==> src/rtl/crc_pkg.sv <==
// Shared CRC definitions for the serial CRC generator and checker:
// FSM state encoding, CRC-8 defaults and the single-bit LFSR step.
package crc_pkg;

  typedef enum logic [1:0] {
    IDLE  = 2'd0,
    DATA  = 2'd1,
    CHECK = 2'd2
  } state_t;

  localparam logic [7:0] CRC8_POLY = 8'h07;
  localparam logic [7:0] CRC8_INIT = 8'h00;
  localparam int         CRC_MAX_W = 32;

  // Bits above `width` are masked off so one routine serves any CRC width.
  function automatic logic [CRC_MAX_W-1:0] crc_step(
    input logic [CRC_MAX_W-1:0] lfsr,
    input logic                 in_bit,
    input logic [CRC_MAX_W-1:0] poly,
    input int                   width
  );
    logic [CRC_MAX_W-1:0] top;
    logic [CRC_MAX_W-1:0] mask;
    logic                 fb;
    top  = lfsr >> (width - 1);
    fb   = top[0] ^ in_bit;
    mask = (width >= CRC_MAX_W) ? '1 : ((CRC_MAX_W'(1) << width) - CRC_MAX_W'(1));
    return ((lfsr << 1) ^ (fb ? poly : '0)) & mask;
  endfunction

endpackage

==> src/rtl/crc_lfsr_serial.sv <==
// Serial CRC LFSR register: one bit per enabled clock, synchronous clear to
// the preset, asynchronous reset. The combinational next value is exported.
module crc_lfsr_serial
  import crc_pkg::*;
#(
  parameter int               CRC_W = 8,
  parameter logic [CRC_W-1:0] POLY  = CRC_W'(CRC8_POLY),
  parameter logic [CRC_W-1:0] INIT  = CRC_W'(CRC8_INIT)
) (
  input  logic             clk,
  input  logic             rst_n,
  input  logic             en,
  input  logic             clr,
  input  logic             in_bit,
  output logic [CRC_W-1:0] lfsr,
  output logic [CRC_W-1:0] lfsr_next
);

  logic [CRC_MAX_W-1:0] step_full;

  always_comb begin
    step_full = crc_step(CRC_MAX_W'(lfsr), in_bit, CRC_MAX_W'(POLY), CRC_W);
    lfsr_next = step_full[CRC_W-1:0];
  end

  // Clear wins over enable so a frame can finish and re-arm in one edge.
  always_ff @(posedge clk or negedge rst_n) begin
    if (!rst_n) begin
      lfsr <= INIT;
    end else if (clr) begin
      lfsr <= INIT;
    end else if (en) begin
      lfsr <= lfsr_next;
    end
  end

endmodule

==> config.mk <==
export PLATFORM = ihp-sg13g2
export DESIGN_NAME = crc_lfsr_serial
export DESIGN_NICKNAME = d
export VERILOG_FILES = /design/src/rtl/crc_pkg.sv /design/src/rtl/crc_lfsr_serial.sv
export SDC_FILE = /design/constraint.sdc
export NUM_CORES = 1
export LEC_CHECK = 0
export BUFFER_PORTS_ARGS = -buffer_cell sg13g2_buf_2
export CAP_MARGIN = 20
export CORE_AREA = 20 20 83 86
export DETAILED_ROUTE_END_ITERATION = 10
export DIE_AREA = 0 0 103 106
export GPL_TIMING_DRIVEN = 1
export PLACE_DENSITY_LB_ADDON = 0.08
export SETUP_SLACK_MARGIN = 0.2
export SKIP_CTS_REPAIR_TIMING = 1
export SLEW_MARGIN = 25
export SYNTH_ARGS = -nofsm -noshare
export SYNTH_HDL_FRONTEND = slang
export SYNTH_SLANG_ARGS = --single-unit
==> constraint.sdc <==
create_clock -name clk -period 1.2 [get_ports clk]
set_input_delay 0.06 -clock clk [delete_from_list [all_inputs] [get_ports clk]]
set_output_delay 0.06 -clock clk [all_outputs]
set_load 0.02 [all_outputs]
Yosys cells after proc, flatten, opt, wreduce, memory -nomap -nowiden. Cells that the tools add are included.

Multiplexer cells: 3. Bitwise gates (word level): 2. Reduce and logical (&&, ||, !) cells: 1.

Operators with widths (count): two-way mux 8 bit (2); XOR 8 x 3 -> 8 bit (1); two-way mux 3 bit (1); nonzero test 2 bit (1); XOR 1 bit (1).

Register bits after elaboration: 8. Bits of input ports: 5.

Depth between registers and ports, before layout. Gate-level depths: netlist (run 1).

Depth after elaboration: 5. Gate-level depth with buffers: 4. Gate-level depth less buffers: 4.

Worst setup path before layout (run 1). No wires, ideal clock.

Kind: reg-to-reg. Start: reg lfsr[7]. End: reg lfsr[0]. Library setup time: 0.125 ns. Arrival time: 0.742 ns. Required time: 1.075 ns. Setup slack: 0.333 ns. Stages on the path, launching flop included: 5. Cell sequence: dfrbpq_1 -> xnor2_1 -> inv_1 -> nor2_1 -> nor3_1.

Cells in the longest elaborated chain, start to end: 5.

RTL lines: start: declaration (line crc_lfsr_serial.sv:15) `output logic [CRC_W-1:0] lfsr,`; start signal: assignment (line crc_lfsr_serial.sv:33) `lfsr <= lfsr_next;`; XOR 1 bit (line crc_pkg.sv:26) `fb = top[0] ^ in_bit;`; two-way mux 3 bit (line crc_pkg.sv:28) `return ((lfsr << 1) ^ (fb ? poly : '0)) & mask;`; XOR 8 x 3 -> 8 bit (line crc_pkg.sv:28); named net lfsr_next[0] (line crc_lfsr_serial.sv:16) `output logic [CRC_W-1:0] lfsr_next`; two-way mux 8 bit (line crc_lfsr_serial.sv:32) `end else if (en) begin`; two-way mux 8 bit (line crc_lfsr_serial.sv:30) `end else if (clr) begin`.

The timed path passes the listed nets, and every way through them passes these cells. The select of a mux whose other input is x is not followed. A chain may end at the register's enable or synchronous reset.

Worst setup path after layout (run 1).
Start: reg lfsr[7]. End: out lfsr_next[2].

Cells in the longest elaborated chain, start to end: 3.

RTL lines (line): XOR 1 bit (crc_pkg.sv:26); two-way mux 3 bit (crc_pkg.sv:28); XOR 8 x 3 -> 8 bit (crc_pkg.sv:28); end: declaration (crc_lfsr_serial.sv:16).

Every way passes these cells.

==> metrics.csv, run 1 <==
stage,metric,value,unit
routing,viasPerCell,5.30,
routing,num_vias,371,
routing,wl,1780,µm
placed_design,dpl_worst_slack,374,ps
timing,drv_fanout,0,
pwr,combPwrFrac,11.9,%
pwr,power.switching,105,µW
cts,cts_buffer_depth,2,
placed_design,portBuffers,20,
cts,clkTransAtPathRegs,50,ps
timing,rsz0062_at_grt,false,
min_path,hp-start,clr,
logic_synthesis,synth_cells,48,
placed_design,dp_hpwl,1390,µm
logic_synthesis,synth_nets,53,
cts,cts-buffers-inserted,3,
logic_synthesis,yosysSeqAreaShare,52.9,%
worst_setup_path,worst_ep_arrival_time,780,ps
worst_setup_path,reg2reg_depth,5,
worst_setup_path,cp_cell_sequence,"xnor2_1, buf_2, xnor2_1, buf_2",
cts,cts_root_buffer,buf_2,
pwr,p_per_area,585,mW/mm²
timing,setup_violations,0,
die,rows,16,
run,drv_cap,0,
routing,drtAntennaViolNets,0,
die,dieArea,0.0109,mm²
final_layout,drive_above_1_share,35.7,%
worst_setup_path,cp.required,1140,ps
timing,fin_ws,359,ps
routing,route.detailed.drc,0,
final_layout,largest_reg_flops,8,
logic_synthesis,syn-cell-area,740,µm²
routing,firstDrtPassIters,4,
cts,cts_tree,done,
global_routing,grt_pass1_vias,427,
die,taps,0,
final_layout,top_regs,lfsr: 8 flops,
placed_design,place_congestion,0.497,
global_routing,overflow,0,
timing,finalCritPeriodShare,70.1,%
timing,max_freq,1190,MHz
pwr,pwr-share-seq,68.3,%
logic_synthesis,yosysUniqueCellTypes,14,
timing,final_hold_viol_count,0,
worst_setup_path,max_stage_delay,210,ps
worst_setup_path,crit_slowest_cell,dfrbpq_1,
status,status,"finished, final reports clean",
worst_setup_path,startpoint_type,flop,
timing,skew,1.26,ps
worst_setup_path,endpoint_kind,output port,
cts,cts_max_level,1,
worst_setup_path,rrSetupSlack,410,ps
min_path,whs_path_depth,2,
final_layout,layout.nets,77,
final_layout,n_antenna_cell,0,
logic_synthesis,synth_area_per_cell,15.4,µm²
global_routing,grt_max_degree,9,
pwr,p_sw_share,19.0,%
final_layout,top_register,lfsr,
worst_setup_path,worstReg2RegEnd,lfsr[1]$_DFFE_PN0P_,
global_routing,grt_pass1_wl,2750,µm
pwr,ir_drop,3.27,mV
timing,maxSlewHeadroom,93.4,%
final_layout,fillers,283,
die,core-area,0.00377,mm²
die,fp.dieH,106,µm
min_path,worstHoldPathType,input pin to flop,
final_layout,area_growth,27.2,%
logic_synthesis,ys_ff_latch,8,
timing,worst_slew_pin_slew,165,ps
routing,first_iter_violations,36,
logic_synthesis,ys_warn_count,1,
timing,tns,0,ps
worst_setup_path,crit_type,flop to output port,
min_path,holdPathEnd,lfsr[0]$_DFFE_PN0P_,
pwr,p_int,446,µW
global_routing,antenna_found_initial,0,
cts,cts_sinks,8,
die,die_w,103,µm
cts,clock_latency,150,ps
timing,timing.final.crit_period,841,ps
pwr,p_leak,0.177,µW
timing,drv_slew,0,
routing,wire_per_inst,25.5,µm
pwr,clockPowerShare,19.8,%
die,io_pins,21,
die,initial_core_util,19.6,%
worst_setup_path,r2r_start,lfsr[7]$_DFFE_PN0P_,
global_routing,grt_usage,2.50,%
worst_setup_path,critPathMaxFanout,5,
[synth_stat cells]
| cell type | n | share of area, % |
|---|---|---|
| or4_1 | 2 | 3.9 |
| buf_1 | 6 | 5.9 |
| inv_1 | 2 | 1.5 |
| a21oi_1 | 5 | 6.1 |
| nor3_1 | 1 | 1.2 |
| nor2_1 | 2 | 2.0 |
| nand2_1 | 11 | 11 |
| nor2b_1 | 1 | 1.2 |
| inv_2 | 1 | 0.98 |
| buf_2 | 1 | 1.2 |
| dfrbpq_1 | 8 | 53 |
| nand3_1 | 4 | 4.9 |
| nand4_1 | 1 | 1.5 |
| xnor2_1 | 3 | 5.9 |
[routing by layer]
metal	routed length [µm]	track usage, %
Metal5	0	0
Metal4	3	0
Metal3	925	4.48
Metal2	853	5.70
[layout by cell type (no fill, tap or decap), drive strengths merged]
cell    instances
nand2          11
buf            29
nor3            1
nand4           1
dfrbpq          8
a21oi           5
inv             3
nor2            2
xnor2           3
nand3           4
nor2b           1
or4             2
[worst max-delay path, delay by kind of cell (launching register included)]
family	cells	cell delay, ps
buffers and inverters	2	220
DFF	1	210
xor gates and xnor gates	2	190
[power by group through the flow]
stage	logic, µW	registers (µW)	clock network [µW]
final	65.7	376	109
after global routing	72.7	376	127
after CTS	65.4	376	115
after detailed placement	65.6	381	0
after global placement	66.3	381	0
after floorplan	30.7	385	0
[cell families (layout without fill, tap and decap cells)]
| kind of cell | after synthesis | after routing | synth area share [%] |
|---|---|---|---|
| flip-flops | 8 | 8 | 52.9 |
| buffers and inverters | 10 | 32 | 9.56 |
| AO/OA/AOI/OAI | 5 | 5 | 6.13 |
| AND/OR/NAND/NOR | 22 | 22 | 25.5 |
| XOR/XNOR | 3 | 3 | 5.88 |
[worst max path at each step]
stage                         from             endpoint  slack, ps
3_5_place_dp   lfsr[7]$_DFFE_PN0P_  lfsr[1]$_DFFE_PN0P_        370
6_report       lfsr[7]$_DFFE_PN0P_         lfsr_next[2]        360
3_3_place_gp   lfsr[7]$_DFFE_PN0P_         lfsr_next[2]        410
2_1_floorplan  lfsr[7]$_DFFE_PN0P_  lfsr[0]$_DFFE_PN0P_        330
4_1_cts        lfsr[7]$_DFFE_PN0P_         lfsr_next[2]        200
5_1_grt        lfsr[7]$_DFFE_PN0P_         lfsr_next[2]        270
[metrics by stage]
step                instance area [µm²]  std cells  power (µW)  utilization (%)  hold WS [ps]
floorplan                           740         48         416                -           157
global placement                    891         64         448             23.6           253
detailed placement                  891         64         447             23.6           243
CTS                                 918         67         556             24.3          72.3
global route                        942         70         576             25.0          66.4
finish                              942         70         551             25.0          74.8
[layout make-up]
type                    instances  area (µm²)  share of cell area, %
clock buffers                   3        27.2                   2.89
flip-flops and latches          8         392                   41.6
inverters                       3        18.1                   1.93
repair buffers                 26         227                   24.1
multi-input cells              30         278                   29.5
No activity file was read; power rests on OpenSTA's default activity.
==> run 2: changes to the inputs <==
Settings changed: ABC_AREA set to 1.
Clock period 1.2 ns to 0.8 ns, I/O delays scaled along.
==> metrics.csv, run 2 <==
stage,metric,value,unit,change
timing,finalCritPeriodShare,98.3,%,
cts,clkTransAtPathRegs,50,ps,about the same
worst_setup_path,crit_slowest_cell,dfrbpq_2,,was dfrbpq_1
global_routing,grt_pass1_wl,2530,µm,was 2750 µm
final_layout,final_cells,72,,was 70
global_routing,overflow,0,,unchanged
cts,cts_root_buffer,buf_2,,unchanged
global_routing,grt_pass1_vias,388,,was 427
worst_setup_path,worst_ep_arrival_time,750,ps,was 780 ps
logic_synthesis,synth_nets,57,,was 53
worst_setup_path,cp_cell_sequence,"inv_2, nand2_2, nand2_2, nand2_2, and2_1, buf_8",,"was xnor2_1, buf_2, xnor2_1, buf_2"
logic_synthesis,synth_comb_area_leader,simple AND/OR/NAND/NOR gates,,unchanged
placed_design,portBuffers,20,,unchanged
pwr,clockPowerShare,19.2,%,was 19.8%
logic_synthesis,synth.most_common_cell,nand2_1,,unchanged
pwr,combPwrFrac,16.2,%,was 11.9%
routing,first_iter_violations,11,,was 36
pwr,p_leak,0.177,µW,about the same
worst_setup_path,startpoint_type,flop,,unchanged
pwr,p_int,720,µW,was 446 µW
worst_setup_path,critPathMaxFanout,3,,was 5
routing,wire_per_inst,23.6,µm,was 25.5 µm
die,rows,16,,unchanged
final_layout,layout_common_cells,"buf_2, nand2_1, inv_1",,"was buf_2, nand2_1, dfrbpq_1"
logic_synthesis,synth_top_area_cell,dfrbpq_1,,unchanged
placed_design,place_congestion,0.493,,was 0.497
logic_synthesis,synth_cells,52,,was 48
worst_setup_path,cp.required,760,ps,was 1140 ps
timing,setup_violations,0,,unchanged
timing,drv_fanout,0,,unchanged
routing,wl,1700,µm,was 1780 µm
cts,cts_buffer_depth,2,,unchanged
routing,drtAntennaViolNets,0,,unchanged
die,fp.dieH,106,µm,unchanged
die,core-area,0.00377,mm²,unchanged
run,drv_cap,0,,unchanged
pwr,p_per_area,933,mW/mm²,was 585 mW/mm²
timing,skew,2.78,ps,was 1.26 ps
timing,fin_hold_ws,94.3,ps,was 74.8 ps
cts,cts-buffers-inserted,3,,unchanged
timing,drv_slew,0,,unchanged
worst_setup_path,path_buf_inv,2,,unchanged
logic_synthesis,synth.top_cell.area_share,53.7,%,was 52.9%
routing,metal4_length,12,µm,was 3 µm
final_layout,drive_above_1_share,47.2,%,was 35.7%
die,io_pins,21,,unchanged
pwr,pwr-share-seq,64.6,%,was 68.3%
logic_synthesis,synth_area_per_cell,14.0,µm²,was 15.4 µm²
final_layout,top_register,lfsr,,unchanged
placed_design,placed_cells,67,,was 64
die,dieArea,0.0109,mm²,unchanged
logic_synthesis,synth_area_leaders,"dfrbpq_1, nand2_1, inv_1",,"was dfrbpq_1, nand2_1, a21oi_1"
pwr,ir_drop,4.84,mV,was 3.27 mV
pwr,finalPower,904,µW,was 551 µW
cts,cts_tree,done,,unchanged
logic_synthesis,yosysUniqueCellTypes,9,,was 14
routing,num_vias,346,,was 371
logic_synthesis,synthFlopType,dfrbpq_1,,unchanged
die,taps,0,,unchanged
routing,route.detailed.drc,0,,unchanged
logic_synthesis,synth_simple_gate_area_share,26.4,%,was 25.5%
cts,cts_sinks,8,,unchanged
logic_synthesis,yosysSeqAreaShare,53.7,%,was 52.9%
status,status,"finished, final reports clean",,unchanged
routing,wl_metal3,844,µm,was 925 µm
worst_setup_path,crit_type,flop to output port,,unchanged
pwr,power.switching,183,µW,was 105 µW
worst_setup_path,endpoint_kind,output port,,unchanged
pwr,p_sw_share,20.3,%,was 19.0%
cts,clock_latency,150,ps,about the same
logic_synthesis,synth_compound_area_share,7.46,%,was 6.13%
worst_setup_path,max_stage_delay,210,ps,about the same
placed_design,dp_hpwl,1360,µm,was 1390 µm
final_layout,layout.nets,78,,was 77
final_layout,area_growth,32.8,%,was 27.2%
die,die_w,103,µm,unchanged
logic_synthesis,muxShareOfSynthArea,0,%,unchanged
logic_synthesis,syn-cell-area,729,µm²,was 740 µm²
timing,rsz0062_at_grt,true,,was false
cts,cts_max_level,1,,unchanged
routing,routedLengthmetal2,841,µm,was 853 µm
final_layout,largest_reg_flops,8,,unchanged
timing,final_hold_viol_count,0,,unchanged
timing,tns,0,ps,unchanged
global_routing,grt_max_degree,9,,unchanged
final_layout,top_regs,lfsr: 8 flops,,unchanged
logic_synthesis,netlist_top_cells_count,"nand2_1, inv_1, dfrbpq_1",,"was nand2_1, dfrbpq_1, buf_1"
logic_synthesis,ys_warn_count,1,,unchanged
global_routing,grt_usage,2.30,%,was 2.50%
final_layout,final_common_cell,buf_2,,unchanged
timing,maxSlewHeadroom,92.7,%,was 93.4%
die,initial_core_util,19.3,%,was 19.6%
routing,firstDrtPassIters,3,,was 4
worst_setup_path,critPathTopFamily,simple AND/OR/NAND/NOR gates,,was buffers and inverters
global_routing,antenna_found_initial,0,,unchanged
timing,timing.final.crit_period,786,ps,
routing,viasPerCell,4.81,,was 5.30
timing,max_freq,1270,MHz,
min_path,worstHoldPathType,input pin to flop,,unchanged
logic_synthesis,ys_ff_latch,8,,unchanged
final_layout,n_antenna_cell,0,,unchanged
timing,worst_slew_pin_slew,183,ps,was 165 ps
worst_setup_path,critPathMostFrequentCell,nand2_2,,
logic_synthesis,synth_xor_area_share,0,%,was 5.88%
[run 2: changes by cell type after synthesis, moves of 2 or more]
cell and change:
a21oi_1 -5, o21ai_1 +6, nand2_2 +2, nor2_1 -2, or4_1 -2, and2_1 +2
nand2_1 +2, inv_1 +8, xnor2_1 -3, nor2_2 +2
[run 2: metrics by stage]
stage / worst slack (ps) / instance area [µm²] / util [%]
after CTS: -8.33 / 922 / 24.4
after global placement: 148 / 887 / 23.5
final: 13.6 / 969 / 25.7
after global routing: -49.0 / 969 / 25.7
after detailed placement: 143 / 887 / 23.5
after floorplan: 180 / 742 / -
[run 2: final timing paths]
check                               startpoint                   to  slack [ps]  cells past startpoint
hold / removal                              en  lfsr[2]$_DFFE_PN0P_          90                      4
hold reg to reg            lfsr[5]$_DFFE_PN0P_  lfsr[6]$_DFFE_PN0P_         320                      2
setup / recovery           lfsr[7]$_DFFE_PN0P_         lfsr_next[2]          10                      6
setup reg to reg           lfsr[7]$_DFFE_PN0P_  lfsr[1]$_DFFE_PN0P_         150                      6
max in group asynchronous                rst_n  lfsr[6]$_DFFE_PN0P_         630                      1
min in group asynchronous                rst_n  lfsr[2]$_DFFE_PN0P_         150                      1
[run 2: tightest hold or removal path, delay by kind of cell]
kind	cells	cell delay, ps
buffers and inverters	1	60
and+or+nand+nor	3	110
[run 2: area by class of cell]
class,instances,area (µm²)
Multi-Input combinational cell,29,261
Sequential cell,8,394
Timing Repair Buffer,21,218
Fill cell,277,2810
Inverter,10,61.7
Clock buffer,4,34.5
[run 2: power by group through the flow]
stage	combinational (µW)	clock, µW	sequential, µW
after floorplan	62.4	0	602
after global placement	137	0	592
after detailed placement	135	0	592
after CTS	135	180	584
after global routing	162	197	586
final	147	173	583
[run 2: kinds of logic after synthesis]
logic type / count (synthesis)
buf+inv: 15
simple gates: 23
compound gates: 6
flops: 8
[run 2: routing by layer]
metal | up-vias | track usage (%) | share of wire, %
Metal3 | 2 | 4.25 | 50
Metal4 | 0 | 0 | 0.71
Metal5 | - | 0 | 0
Metal2 | 145 | 5.06 | 50
Metal1 | 199 | - | -
==> run 3: changes to the inputs <==
Settings changed: PLACE_DENSITY set to 0.41, PLACE_DENSITY_LB_ADDON 0.08 to unset.
==> metrics.csv, run 3 (same netlist as run 2, synthesis figures left out) <==
stage,metric,value,unit,change
timing,drv_slew,0,,unchanged
run,drv_cap,0,,unchanged
final_layout,layout_common_cells,"buf_2, nand2_1, inv_1",,unchanged
timing,timing.final.crit_period,769,ps,was 786 ps
global_routing,grt_max_degree,9,,unchanged
worst_setup_path,cp-startpoint,lfsr[7]$_DFFE_PN0P_,,unchanged
routing,firstDrtPassIters,2,,was 3
cts,cts_tree,done,,unchanged
routing,drtAntennaViolNets,0,,unchanged
timing,drv_fanout,0,,unchanged
global_routing,grt_use_metal3,3.59,%,was 4.25%
global_routing,top_usage_layer,Metal2,,unchanged
global_routing,antenna_found_initial,0,,unchanged
final_layout,n_antenna_cell,0,,unchanged
worst_setup_path,endpoint_kind,output port,,unchanged
routing,route.detailed.drc,0,,unchanged
routing,wire_per_inst,23.8,µm,was 23.6 µm
timing,worst_slew_pin_slew,170,ps,was 183 ps
routing,first_iter_violations,9,,was 11
final_layout,final_common_cell,buf_2,,unchanged
pwr,p_leak,0.176,µW,was 0.177 µW
timing,fin_ws,31.2,ps,was 13.6 ps
final_layout,largest_reg_flops,8,,unchanged
cts,cts_max_level,1,,unchanged
placed_design,dpl-instance-area,887,µm²,unchanged
final_layout,top_register,lfsr,,unchanged
placed_design,dp_hpwl,1360,µm,about the same
pwr,ir_drop,5.54,mV,was 4.84 mV
routing,viasPerCell,4.86,,was 4.81
global_routing,grt_use_metal4,0,%,unchanged
die,initial_core_util,19.3,%,unchanged
timing,finalCritPeriodShare,96.1,%,was 98.3%
final_layout,area_growth,33.6,%,was 32.8%
worst_setup_path,startpoint_type,flop,,unchanged
worst_setup_path,worst_ep_arrival_time,730,ps,was 750 ps
global_routing,use_metal2,6.76,%,was 5.06%
die,taps,0,,unchanged
timing,maxSlewHeadroom,93.2,%,was 92.7%
global_routing,overflow,0,,unchanged
die,die_w,103,µm,unchanged
timing,rsz0062_at_grt,true,,unchanged
worst_setup_path,critPathMaxFanout,3,,unchanged
cts,cts_buffer_depth,2,,unchanged
final_layout,top_regs,lfsr: 8 flops,,unchanged
status,status,"finished, final reports clean",,unchanged
die,rows,16,,unchanged
cts,cts_root_buffer,buf_2,,unchanged
worst_setup_path,crit_type,flop to output port,,unchanged
die,io_pins,21,,unchanged
worst_setup_path,cp.required,760,ps,about the same
worst_setup_path,setup.worst_path.end,lfsr_next[1],,was lfsr_next[2]
die,dieArea,0.0109,mm²,unchanged
cts,clock_latency,160,ps,was 150 ps
final_layout,drive_above_1_share,46.6,%,was 47.2%
final_layout,layout.nets,79,,was 78
global_routing,grt_usage,2.47,%,was 2.30%
cts,cts-buffers-inserted,3,,unchanged
routing,num_vias,355,,was 346
timing,max_freq,1300,MHz,was 1270 MHz
min_path,worstHoldPathType,input pin to flop,,unchanged
timing,final_hold_viol_count,0,,unchanged
timing,skew,7.39,ps,was 2.78 ps
die,fp.dieH,106,µm,unchanged
routing,wl,1730,µm,was 1700 µm
die,core-area,0.00377,mm²,unchanged
worst_setup_path,reg2reg_depth,7,,was 6
global_routing,grt_pass1_wl,2700,µm,was 2530 µm
worst_setup_path,worstReg2RegEnd,lfsr[0]$_DFFE_PN0P_,,was lfsr[1]$_DFFE_PN0P_
worst_setup_path,rrSetupSlack,110,ps,was 150 ps
placed_design,dpl_worst_slack,165,ps,was 143 ps
cts,clkTransAtPathRegs,60,ps,was 50 ps
placed_design,portBuffers,20,,unchanged
cts,cts_sinks,8,,unchanged
final_layout,stdcell_area,974,µm²,was 969 µm²
pwr,p_per_area,938,mW/mm²,was 933 mW/mm²
timing,setup_violations,0,,unchanged
global_routing,grt_pass1_vias,389,,was 388
final_layout,fillers,287,,was 277
worst_setup_path,r2r_start,lfsr[7]$_DFFE_PN0P_,,unchanged
placed_design,place_congestion,0.487,,was 0.493
run 3: changes by cell type in the layout (fill, tap and decap cells not counted), sizes merged:
cell / previous run / this run
buf: 25 / 26
run 3: worst min path at each step:
stage                     startpoint                   to  slack (ps)  cells past startpoint
after floorplan                rst_n  lfsr[0]$_DFFE_PN0P_         140                      0
after global placement            en  lfsr[2]$_DFFE_PN0P_         260                      4
after detailed placement          en  lfsr[1]$_DFFE_PN0P_         260                      4
after CTS                         en  lfsr[1]$_DFFE_PN0P_          80                      4
after global routing              en  lfsr[1]$_DFFE_PN0P_         100                      4
final                             en  lfsr[1]$_DFFE_PN0P_          90                      4
run 3: per-layer routing:
| layer | up-vias | wire, µm |
|---|---|---|
| Metal2 | 153 | 1010 |
| Metal1 | 202 | - |
| Metal5 | - | 0 |
| Metal4 | 0 | 0 |
| Metal3 | 0 | 723 |
run 3: stage by stage:
| step | instances | power (µW) | setup TNS (ps) | hold WS [ps] | util (%) |
|---|---|---|---|---|---|
| final | 73 | 914 | 0 | 88.1 | 25.8 |
| after global routing | 73 | 964 | -122 | 95.9 | 25.8 |
| after CTS | 71 | 905 | -21.2 | 83.8 | 24.4 |
| after detailed placement | 67 | 725 | 0 | 259 | 23.5 |
| after global placement | 67 | 727 | 0 | 256 | 23.5 |
| after floorplan | 52 | 664 | 0 | 137 | - |
run 3: layout make-up:
class / count / area [µm²] / share of cell area, %
clock buffers: 4 / 34.5 / 3.54
inverters: 10 / 61.7 / 6.33
multi-input cells: 29 / 259 / 26.6
flip-flops and latches: 8 / 394 / 40.4
repair buffers: 22 / 225 / 23.1
run 3: worst max-delay path, cell delays in order (launching register included):
cell,delay (ps)
dfrbpq_2,210
inv_2,40
nand2_2,40
nand2_2,70
nand2_2,40
and2_1,100
buf_8,80
run 3: power by group:
group	switching, µW	internal (µW)
combinational	85.9	67.6
clock	89.4	88.1
sequential	14.2	569
total	189	725
